<file path="src/rtl/store_buffer.sv">
`default_nettype none
// ============================================================================
//  Module      : store_buffer
//  Description : In-order write buffer between the MEM stage and a
//                single-port data memory. Stores are accepted in one cycle,
//                drained FIFO to memory whenever no load needs the port, and
//                forwarded to loads so a load always sees the newest value
//                for its word address. This block owns the memory port.
//  Revision    : 1.0 - initial release
// ----------------------------------------------------------------------------
//  Ports
//    clk        in   1   clock, rising-edge
//    reset      in   1   asynchronous, active-high; clears pointers/count
//    st_valid   in   1   store issued this cycle
//    st_addr    in   32  store byte address (word store, [1:0] ignored)
//    st_data    in   32  store data
//    st_ready   out  1   buffer can accept a store (not full)
//    ld_valid   in   1   load issued this cycle
//    ld_addr    in   32  load byte address ([1:0] ignored for matching)
//    ld_data    out  32  load result, combinational
//    empty      out  1   no stores pending
//    mem_rd     out  1   data memory read enable
//    mem_wr     out  1   data memory write enable
//    mem_addr   out  32  data memory address
//    mem_wdata  out  32  data memory write data
//    mem_rdata  in   32  data memory combinational read data
// ============================================================================
module store_buffer #(
  parameter int DEPTH     = 4,
  parameter int DEPTH_BIT = 2
) (
  input  logic        clk,
  input  logic        reset,
  input  logic        st_valid,
  input  logic [31:0] st_addr,
  input  logic [31:0] st_data,
  output logic        st_ready,
  input  logic        ld_valid,
  input  logic [31:0] ld_addr,
  output logic [31:0] ld_data,
  output logic        empty,
  output logic        mem_rd,
  output logic        mem_wr,
  output logic [31:0] mem_addr,
  output logic [31:0] mem_wdata,
  input  logic [31:0] mem_rdata
);

  localparam logic [DEPTH_BIT:0] C_DEPTH = (DEPTH_BIT+1)'(DEPTH);

  // Entry storage; contents need no reset because validity is defined
  // purely by rp/cnt.
  logic [29:0]          r_ent_addr [DEPTH];
  logic [31:0]          r_ent_data [DEPTH];
  logic [DEPTH_BIT-1:0] r_wp;
  logic [DEPTH_BIT-1:0] r_rp;
  logic [DEPTH_BIT:0]   r_cnt;

  logic                 w_full;
  logic                 w_empty;
  logic                 w_push;
  logic                 w_drain;
  logic                 w_match;
  logic                 w_hit;
  logic                 w_miss;
  logic [31:0]          w_fwd_data;
  logic [DEPTH_BIT-1:0] w_idx;

  // Store address byte offset is irrelevant for word stores.
  logic w_unused;
  assign w_unused = &{1'b0, st_addr[1:0]};

  assign w_full   = (r_cnt == C_DEPTH);
  assign w_empty  = (r_cnt == '0);
  assign st_ready = !w_full;
  assign empty    = w_empty;

  assign w_push   = st_valid && !w_full;

  // Walk entries from oldest (rp) to youngest; a later match overwrites an
  // earlier one, so the youngest matching entry wins. Only registered
  // entries are searched, so a same-cycle push is not visible.
  always_comb begin
    w_match    = 1'b0;
    w_fwd_data = '0;
    w_idx      = '0;
    for (int k = 0; k < DEPTH; k++) begin
      w_idx = r_rp + k[DEPTH_BIT-1:0];
      if (((DEPTH_BIT+1)'(k) < r_cnt) && (r_ent_addr[w_idx] == ld_addr[31:2])) begin
        w_match    = 1'b1;
        w_fwd_data = r_ent_data[w_idx];
      end
    end
  end

  assign w_hit   = ld_valid && w_match;
  assign w_miss  = ld_valid && !w_match;
  // The port is free for a drain whenever no load needs memory.
  assign w_drain = !w_empty && !w_miss;

  always_comb begin
    mem_rd    = 1'b0;
    mem_wr    = 1'b0;
    mem_addr  = '0;
    mem_wdata = '0;
    ld_data   = '0;
    if (w_miss) begin
      mem_rd   = 1'b1;
      mem_addr = ld_addr;
      ld_data  = mem_rdata;
    end else begin
      if (w_hit) begin
        ld_data = w_fwd_data;
      end
      if (w_drain) begin
        mem_wr    = 1'b1;
        mem_addr  = {r_ent_addr[r_rp], 2'b00};
        mem_wdata = r_ent_data[r_rp];
      end
    end
  end

  always_ff @(posedge clk or posedge reset) begin
    if (reset) begin
      r_wp  <= '0;
      r_rp  <= '0;
      r_cnt <= '0;
    end else begin
      if (w_push) begin
        r_wp <= r_wp + 1'b1;
      end
      if (w_drain) begin
        r_rp <= r_rp + 1'b1;
      end
      case ({w_push, w_drain})
        2'b10:   r_cnt <= r_cnt + 1'b1;
        2'b01:   r_cnt <= r_cnt - 1'b1;
        default: r_cnt <= r_cnt;
      endcase
    end
  end

  always_ff @(posedge clk) begin
    if (w_push) begin
      r_ent_addr[r_wp] <= st_addr[31:2];
      r_ent_data[r_wp] <= st_data;
    end
  end

endmodule
`default_nettype wire
</file>
<file path="config.mk">
export PLATFORM = ihp-sg13g2
export DESIGN_NAME = store_buffer
export DESIGN_NICKNAME = d
export VERILOG_FILES = /design/src/rtl/store_buffer.sv
export SDC_FILE = /design/constraint.sdc
export NUM_CORES = 1
export LEC_CHECK = 0
export ABC_AREA = 1
export ABC_CLOCK_PERIOD_IN_PS = 4200
export BUFFER_PORTS_ARGS = -buffer_cell sg13g2_buf_2
export CAP_MARGIN = 20
export CORE_ASPECT_RATIO = 1.4
export CORE_UTILIZATION = 60
export DETAILED_ROUTE_END_ITERATION = 10
export GPL_ROUTABILITY_DRIVEN = 0
export PLACE_DENSITY_LB_ADDON = 0.2
export SETUP_SLACK_MARGIN = 0.02
export SYNTH_ARGS = -nofsm -noshare
export SYNTH_HDL_FRONTEND = slang
export SYNTH_SLANG_ARGS = --single-unit
</file>
<file path="constraint.sdc">
create_clock -name clk -period 4.2 [get_ports clk]
set_clock_uncertainty 0.05 [all_clocks]
set_input_delay 0.63 -clock clk [delete_from_list [all_inputs] [get_ports clk]]
set_output_delay 0.63 -clock clk [all_outputs]
set_load 0.01 [all_outputs]
</file>
### Word-level counts from Yosys, hierarchy flattened

Memories as Yosys holds them, arrays and structs flattened.
Cells that the tools add are included.
W data, S select, Z words.

* bits in registers: 7
* bits of input ports: 132
* bits in writable memories: 248
* output and inout bits: 100
* memories: 2

Memory list
* r_ent_data: depth 4, bits a word 32, rd ports 4, clocked after memory_dff 0, wr ports 1, line 54 `logic [31:0] r_ent_data [DEPTH];`
* r_ent_addr: depth 4, bits a word 30, rd ports 4, clocked after memory_dff 0, wr ports 1, line 53 `logic [29:0] r_ent_addr [DEPTH];`

* reduce and logical (&&, ||, !) cells: 14
* muxes and demuxes: 20
* $lt $le $gt $ge: 4
* equal/unequal tests: 7
* add/subtract/negate cells: 6

Operators by type and width (number)
* $mux W32: 10
* $eq A30 B30 Y1: 4
* $mux W1: 9
* $logic_and A1 B1 Y1: 8
* $lt A1 B3 Y1 const A: 2
* $lt A2 B3 Y1 const A: 2
* $pmux W3 S2: 1
* $add A2 B1 Y2 const B: 2
* $add A2 B2 Y2 const B: 2
* $logic_not A1 Y1: 4
* $add A3 B1 Y3 const B: 1
* $eq A3 B3 Y1 const B: 1
* $logic_not A3 Y1: 1
* $sub A3 B1 Y3 const B: 1
* $eq A2 B1 Y1 const B: 1
* $eq A2 B2 Y1 const B: 1
* $reduce_bool A2 Y1: 1

### Depth between registers and ports, before layout

Gate-level depths: netlist of run 1.
An unclocked memory read counts as a cell.

* word-level depth: 13
* depth in mapped cells: 24
* depth with buffers taken out: 20

### Worst setup path after synthesis of run 1

No wires, ideal clock.

* path kind: register -> output
* from: register r_rp[0]
* to: output port mem_addr[10]
* slack: 1736 ps
* stages on the path, launching flop included: 20
* buffers on the path: 6
* arrival time: 1784 ps
* cell sequence: dfrbpq_1 > buf_16 > xor2_1 > buf_8 > buf_16 > nand2_2 > nand2_2 > nand2_2 > nand2_1 > nand3_1 > nor2_2 > nand2_2 > nor2_2 > nor2_2 > nand3_1 > buf_8 > nand2_2 > buf_16 > buf_16 > o21ai_1

* longest elaborated chain between the ends: 13
* elaborated cells on any way between the ends: 22
* classes of those cells: add/sub: 3; eq/ne: 4; mux: 6; reduce/logical: 8; memory: 1

Ends and longest elaborated chain
* from (decl): line 56 `logic [DEPTH_BIT-1:0] r_rp;`
* from (signal assigned): line 133 `r_rp <= r_rp + 1'b1;`
* $add A2 B1 Y2 or $mem_v2 Z4 W30 (tied branches)
* $mem_v2 Z4 W30 (*)
* $eq A30 B30 Y1 or $logic_and A1 B1 Y1 (tied branches): line 89 `if (((DEPTH_BIT+1)'(k) < r_cnt) && (r_ent_addr[w_idx] == ld_addr[31:2])) begin`
* $logic_and A1 B1 Y1 or $mux W1 (tied branches): line 89
* $mux W1 (3 in series): line 89
* $logic_not A1 Y1: line 97 `assign w_miss = ld_valid && !w_match;`
* $logic_and A1 B1 Y1: line 97
* $logic_not A1 Y1: line 99 `assign w_drain = !w_empty && !w_miss;`
* $logic_and A1 B1 Y1: line 99
* $mux W32: line 115 `if (w_drain) begin`
* $mux W32 (*): line 107 `if (w_miss) begin`
* to (decl): line 44 `output logic [31:0] mem_addr,`

Mark *: on every way between the ends. The rest lies on a longest branch, timed or not.

### Final worst setup path of run 1

* from: register r_rp[0]
* to: output port ld_data[20]

* longest elaborated chain between the ends: 10
* elaborated cells on any way between the ends: 26
* classes of those cells: add/sub: 3; eq/ne: 4; mux: 10; reduce/logical: 7; memory: 2

Ends and longest elaborated chain
* $add A2 B1 Y2 or $mem_v2 Z4 W30 (tied branches)
* $mem_v2 Z4 W30 or $eq A30 B30 Y1 (tied branches)
* $eq A30 B30 Y1 or $logic_and A1 B1 Y1 (tied branches): line 89
* $logic_and A1 B1 Y1 or $mux W1 (tied branches): line 89
* $mux W1 (3 in series): line 89
* $logic_and A1 B1 Y1 or $logic_not A1 Y1 (tied branches): line 96, 97
* $mux W32 or $logic_and A1 B1 Y1 (tied branches): line 112, 97
* $mux W32 (*): line 107
* to (decl): line 40 `output logic [31:0] ld_data,`

Marks and branches as above.

==> flow_metrics.env, run 1 <==
export IMPL_status="completed"
export IMPL_synth_seq_area_share_pct=31.9
export IMPL_row_count=79
export IMPL_crit_top_cell="nand2_1"
export IMPL_place_ws_ps=516
export IMPL_cts_hold_buf=0
export IMPL_yosysMostFrequentCell="nand2_1"
export IMPL_p_per_area_nw_per_um2=350
export IMPL_area_growth_pct=12.7
export IMPL_synthFlopType="dfrbpq_1"
export IMPL_path_class="reg2out"
export IMPL_timing_setup_tns_ps=0
export IMPL_reg2reg_depth=24
export IMPL_die_w_um=251
export IMPL_finalSetupViolCount=0
export IMPL_min_path_type="reg2reg"
export IMPL_p_leak_uw=1.45
export IMPL_grt_pass1_vias=21700
export IMPL_dp_hpwl_mm=77.4
export IMPL_placeableCoreArea_um2=64400
export IMPL_die_area_um2=84600
export IMPL_nets=4114
export IMPL_yosysTopAreaCellShare_pct=31.9
export IMPL_wl_per_cell_um=23.2
export IMPL_start_kind="flip-flop"
export IMPL_route_detailed_drc=0
export IMPL_clock_sinks=255
export IMPL_period_share_pct=91.8
export IMPL_synth_seq_cells=255
export IMPL_crit_slowest_cell="nor2_2"
export IMPL_drt_iter0_markers=1784
export IMPL_maxClockFrequency_ghz=0.259
export IMPL_clockBufferDepth=3
export IMPL_portBuffers=229
export IMPL_grt_pass1_wl_mm=142
export IMPL_nWellTaps=0
export IMPL_cts_tree="built"
export IMPL_slew_violations=0
export IMPL_hold_viol_final=0
export IMPL_irDropWorstVdd_uv=17300
export IMPL_cp_end_kind="primary output"
export IMPL_drv_fanout=0
export IMPL_cp_num_buf_inv=8
export IMPL_initial_core_util_pct=60.8
export IMPL_grt_overflow=0
export IMPL_syn_avg_cell_area_um2=11.6
export IMPL_ant_nets=0
export IMPL_root_buffer="buf_16"
export IMPL_cap_violations=0
export IMPL_setup_ws_ps=345
export IMPL_synthTopCellsByArea="dfrbpq_1, nand2_1, o21ai_1, nand3_1, nand2_2"
export IMPL_n_antenna_cell=0
export IMPL_tightest_slew_ps=361
export IMPL_crit_arrival_ps=3170
export IMPL_critPathMaxStageDelay_ps=250
export IMPL_cp_depth=22
export IMPL_drt_pass1_iter_count=5
export IMPL_clk_latency_ps=260
export IMPL_io_pins=232
export IMPL_cpLargestDelayFamily="simple AND/OR/NAND/NOR gates"
export IMPL_grt_max_degree=9
export IMPL_worstPathCellList="buf_1 -> inv_4 -> buf_1 -> buf_4 -> buf_1 -> nand2_1 -> nand2_1 -> nand2_1 -> nand3_1 -> nand2_1 -> nor2_1 -> nand3_1 -> nor2_1 -> nand2_2 -> nor2_2 -> nor4_2 -> nor2b_2 -> buf_8 -> buf_1 -> nand2_2 -> nand2_1 -> buf_2"
export IMPL_fin_hold_ws_ps=232
export IMPL_drive_above_1_share_pct=12.0
export IMPL_slew_headroom_pct=85.6
export IMPL_syn_inst=3382
export IMPL_numCtsBuffers=41
export IMPL_crit_required_ps=3520
export IMPL_period_needed_ps=3850
export IMPL_synth_common_cells="nand2_1, o21ai_1, nand3_1"
export IMPL_num_vias=23600
export IMPL_wirelength_mm=92.4
export IMPL_synth_cell_area_um2=39100
export IMPL_yosysWarnings=1
export IMPL_dieHeight_um=337
export IMPL_via_per_inst=5.92
export IMPL_synth_cell_type_count=32
export IMPL_grt_setup_unrepaired="false"
export IMPL_antenna_found_initial=0
export IMPL_hold_path_cell_count=1
export IMPL_synth_top_cell_by_area="dfrbpq_1"
export IMPL_path_clk_slew_ps=30
export IMPL_cts_htree_levels=3
export IMPL_track_usage_pct=14.0
export IMPL_fillers=3557
export IMPL_worstPathMaxFanout=8
state kept, by name, indices dropped and copies added (netlist names):
name and count:
r_cnt 3, r_ent_addr 120, r_ent_data 128, r_rp 2, r_wp 2
power breakdown:
group          total, µW  switching (µW)  internal [µW]
logic               7910            5190           2730
registers           5380             542           4840
clock network       2160             733           1420
total              15500            6460           8990
routing by layer:
metal	GRT usage [%]	vias to the layer above	wire length, µm
Metal3	18.6	1207	34900
Metal5	0	-	69
Metal4	2.60	8	10800
Metal1	-	11800	-
Metal2	37.0	10500	46600
layout make-up:
type                       instances  area (µm²)  share of cell area [%]
clock inverter                     1        5.44                  0.0123
sequential                       255       12500                    28.3
timing repair buffer             554        4560                    10.3
inverter                         265        1460                    3.31
clock buffer                      41        1860                    4.21
multi-input combinational       2617       21900                    49.7
tie                              248        1800                    4.08
final timing paths:
path                       slack (ps)     endpoint  startpoint
max                               350  ld_data[20]     r_rp[0]
min                               230      r_wp[0]     r_wp[0]
max reg2reg                      1170     r_cnt[0]     r_rp[0]
min reg2reg                       230      r_wp[0]     r_wp[0]
max in group asynchronous        3390     r_cnt[0]       reset
min in group asynchronous         680      r_rp[0]       reset
layout by cell type, fill, tap and decap left out, drive strengths merged, types with 5 or more instances in the layout:
master,instances
nand3b,5
nand2b,46
a21o,32
nor2,233
and2,10
nand3,271
dfrbpq,255
inv,266
a21oi,99
nand4,7
nor2b,14
xnor2,54
tiehi,248
nor3,5
o21ai,451
nand2,1384
buf,595
what timing repair did:
item                                    in CTS  in global routing
endpoints found under the setup margin       0                 69
gates resized for setup                      0                  1
setup buffers                                0                  6
through the flow:
stage               instance area (µm²)  utilization [%]  power [µW]  instances
global placement                  42200             65.6       12800       3933
finish                            44100             68.6       15500       3981
CTS                               44100             68.5       15300       3975
detailed placement                42200             65.6       13100       3933
global route                      44100             68.6       16500       3981
floorplan                         40900                -       11200       3629
cells by family after synthesis:
family | after synthesis | share of synthesized area, %
AO/OA/AOI/OAI | 582 | 13.8
XOR/XNOR | 56 | 2.08
buffers and inverters | 509 | 12.0
flip-flops | 255 | 31.9
other | 1 | 0.0185
AND/OR/NAND/NOR | 1979 | 40.2
(Power assumes the default switching activity.)
==> run 2: changes to the inputs <==
--- a/config.mk
+++ b/config.mk
@@ -5,7 +5,6 @@
 export SDC_FILE = /design/constraint.sdc
 export NUM_CORES = 1
 export LEC_CHECK = 0
-export ABC_AREA = 1
 export ABC_CLOCK_PERIOD_IN_PS = 4200
 export BUFFER_PORTS_ARGS = -buffer_cell sg13g2_buf_2
 export CAP_MARGIN = 20
==> flow_metrics.env, run 2 <==
export IMPL_status="completed"
export IMPL_grt_max_degree=9
export IMPL_area_growth_pct=14.5
export IMPL_cts_htree_levels=3
export IMPL_start_kind="flip-flop"
export IMPL_crit_required_ps=3520
export IMPL_timing_setup_tns_ps=0
export IMPL_wl_per_cell_um=31.5
export IMPL_wirelength_mm=80.6
export IMPL_largest_reg_flops=128
export IMPL_clk_latency_ps=260
export IMPL_via_per_inst=6.46
export IMPL_nets=2690
export IMPL_die_w_um=240
export IMPL_tightest_slew_ps=719
export IMPL_initial_core_util_pct=60.8
export IMPL_antenna_found_initial=0
export IMPL_route_detailed_drc=0
export IMPL_placeableCoreArea_um2=58000
export IMPL_reg2reg_slack_ps=1200
export IMPL_top_regs="r_ent_data (128), r_ent_addr (120), r_cnt (3)"
export IMPL_p_leak_uw=1.38
export IMPL_synth_seq_cells=255
export IMPL_min_path_type="reg2reg"
export IMPL_clock_sinks=255
export IMPL_slew_violations=0
export IMPL_yosysTopAreaCellShare_pct=35.4
export IMPL_drt_metal2_wl_mm=40.7
export IMPL_wl_metal3_mm=31.2
export IMPL_drt_pass1_iter_count=5
export IMPL_synthTopCellsByArea="dfrbpq_1, mux2_1, o21ai_1, xnor2_1, a21oi_1"
export IMPL_die_area_um2=77200
export IMPL_slew_headroom_pct=71.3
export IMPL_track_usage_pct=13.7
export IMPL_drive_above_1_share_pct=12.3
export IMPL_finalSetupViolCount=0
export IMPL_grt_pass1_vias=16300
export IMPL_cp_end_kind="primary output"
export IMPL_period_needed_ps=3990
export IMPL_cts_tree="built"
export IMPL_numCtsBuffers=41
export IMPL_grt_pass1_wl_mm=120
export IMPL_portBuffers=229
export IMPL_synthFlopType="dfrbpq_1"
export IMPL_synth_seq_area_share_pct=35.4
export IMPL_drt_iter0_markers=1280
export IMPL_mostFrequentLayoutCells="mux2_1, buf_2, dfrbpq_1"
export IMPL_ant_nets=0
export IMPL_fin_hold_ws_ps=274
export IMPL_final_common_cell="mux2_1"
export IMPL_dp_hpwl_mm=66.5
export IMPL_num_vias=16500
export IMPL_dieHeight_um=322
export IMPL_root_buffer="buf_16"
export IMPL_hold_viol_final=0
export IMPL_n_antenna_cell=0
export IMPL_metal4_length_mm=8.52
export IMPL_maxClockFrequency_ghz=0.251
export IMPL_worstPathMaxFanout=8
export IMPL_total_power_uw=15100
export IMPL_syn_inst=2000
export IMPL_p_per_area_nw_per_um2=373
export IMPL_yosysWarnings=1
export IMPL_grt_setup_unrepaired="false"
export IMPL_synth_cell_area_um2=35300
export IMPL_topRoutingLayerUsed="Metal5"
export IMPL_drv_fanout=0
export IMPL_grt_overflow=0
export IMPL_path_class="reg2out"
export IMPL_synth_common_cells="mux2_1, dfrbpq_1, o21ai_1"
export IMPL_crit_arrival_ps=3310
export IMPL_irDropWorstVdd_uv=5330
export IMPL_regMostFlops="r_ent_data"
export IMPL_io_pins=232
export IMPL_clockBufferDepth=3
export IMPL_nWellTaps=0
export IMPL_synth_top_cell_by_area="dfrbpq_1"
export IMPL_yosysMostFrequentCell="mux2_1"
export IMPL_cap_violations=0
export IMPL_period_share_pct=95.0
export IMPL_row_count=75
export IMPL_path_clk_slew_ps=20
export IMPL_synth_cell_type_count=37
export IMPL_syn_avg_cell_area_um2=17.6
==> run 2: cell count changes after synthesis, sizes merged, moves of 29 or more <==
| cell | delta |
|---|---|
| nand2 | -1290 |
| mux2 | +593 |
| o21ai | -297 |
| nand3 | -226 |
| inv | -221 |
| nor2 | -83 |
| and2 | +77 |
| buf | -65 |
| nand2b | -40 |
| a21oi | +30 |
| a21o | -29 |
==> run 2: what timing repair did <==
item                       4_1_cts  5_1_grt
setup buffers                    2        3
setup endpoints to repair       19       65
pin swaps                        2        2
resized for setup                1        6
hold buffers                     0        0
==> run 2: power breakdown <==
| part | switching [µW] | internal (µW) |
|---|---|---|
| logic | 3550 | 3690 |
| clock network | 725 | 1420 |
| registers | 699 | 4990 |
| total | 4980 | 10100 |
==> run 2: logic make-up (layout without fill, tap and decap cells) <==
family / count (synthesis) / in the layout / synth area share, %
multiplexers: 616 / 616 / 33.0
AO/OA/AOI/OAI: 314 / 314 / 8.38
XOR/XNOR: 84 / 84 / 3.46
AND/OR/NAND/NOR: 507 / 507 / 12.5
flip-flops: 255 / 255 / 35.4
other: 1 / 248 / 0.0206
buffers and inverters: 223 / 533 / 7.23
==> run 2: per-layer routing <==
layer / global-route usage, % / vias to the layer above
Metal1: - / 8160
Metal2: 35.5 / 7529
Metal3: 18.5 / 802
Metal4: 3.02 / 20
Metal5: 0 / -
==> run 2: final cells by class <==
class	instances	area, µm²
clock buffers	41	1860
clock inverters	1	5.44
fillers	2691	17600
inverters	44	252
multi-input cells	1521	20200
flip-flops and latches	255	12500
tie cells	248	1800
repair buffers	447	3750
==> run 2: worst max-delay path: stages, from the launching register on <==
cell	delay, ps
dfrbpq_1	280
buf_1	240
buf_1	260
mux4_1	300
xnor2_1	140
nand3_1	110
nor3_1	140
nand4_1	160
nor4_2	160
buf_2	140
buf_1	140
buf_2	180
buf_1	240
mux2_1	210
o21ai_1	150
a21oi_1	100
buf_2	100
==> run 2: path summary, 6_finish.rpt <==
path | from | endpoint | depth (start not counted)
max | r_rp[1] | ld_data[4] | 16
min | r_wp[1] | r_wp[1] | 1
max reg2reg | r_rp[0] | r_rp[1] | 15
min reg2reg | r_wp[1] | r_wp[1] | 1
max in group asynchronous | reset | r_rp[1] | 2
min in group asynchronous | reset | r_wp[1] | 2
==> run 2: metrics by stage <==
step                      worst slack (ps)  area, µm²  util (%)  cells
after detailed placement               227      38400      66.3   2510
final                                  211      40400      69.6   2557
after global routing                  7.70      40400      69.6   2557
after CTS                             24.0      40300      69.5   2554
after global placement                 288      38400      66.3   2510
after floorplan                       1400      37000         -   2247
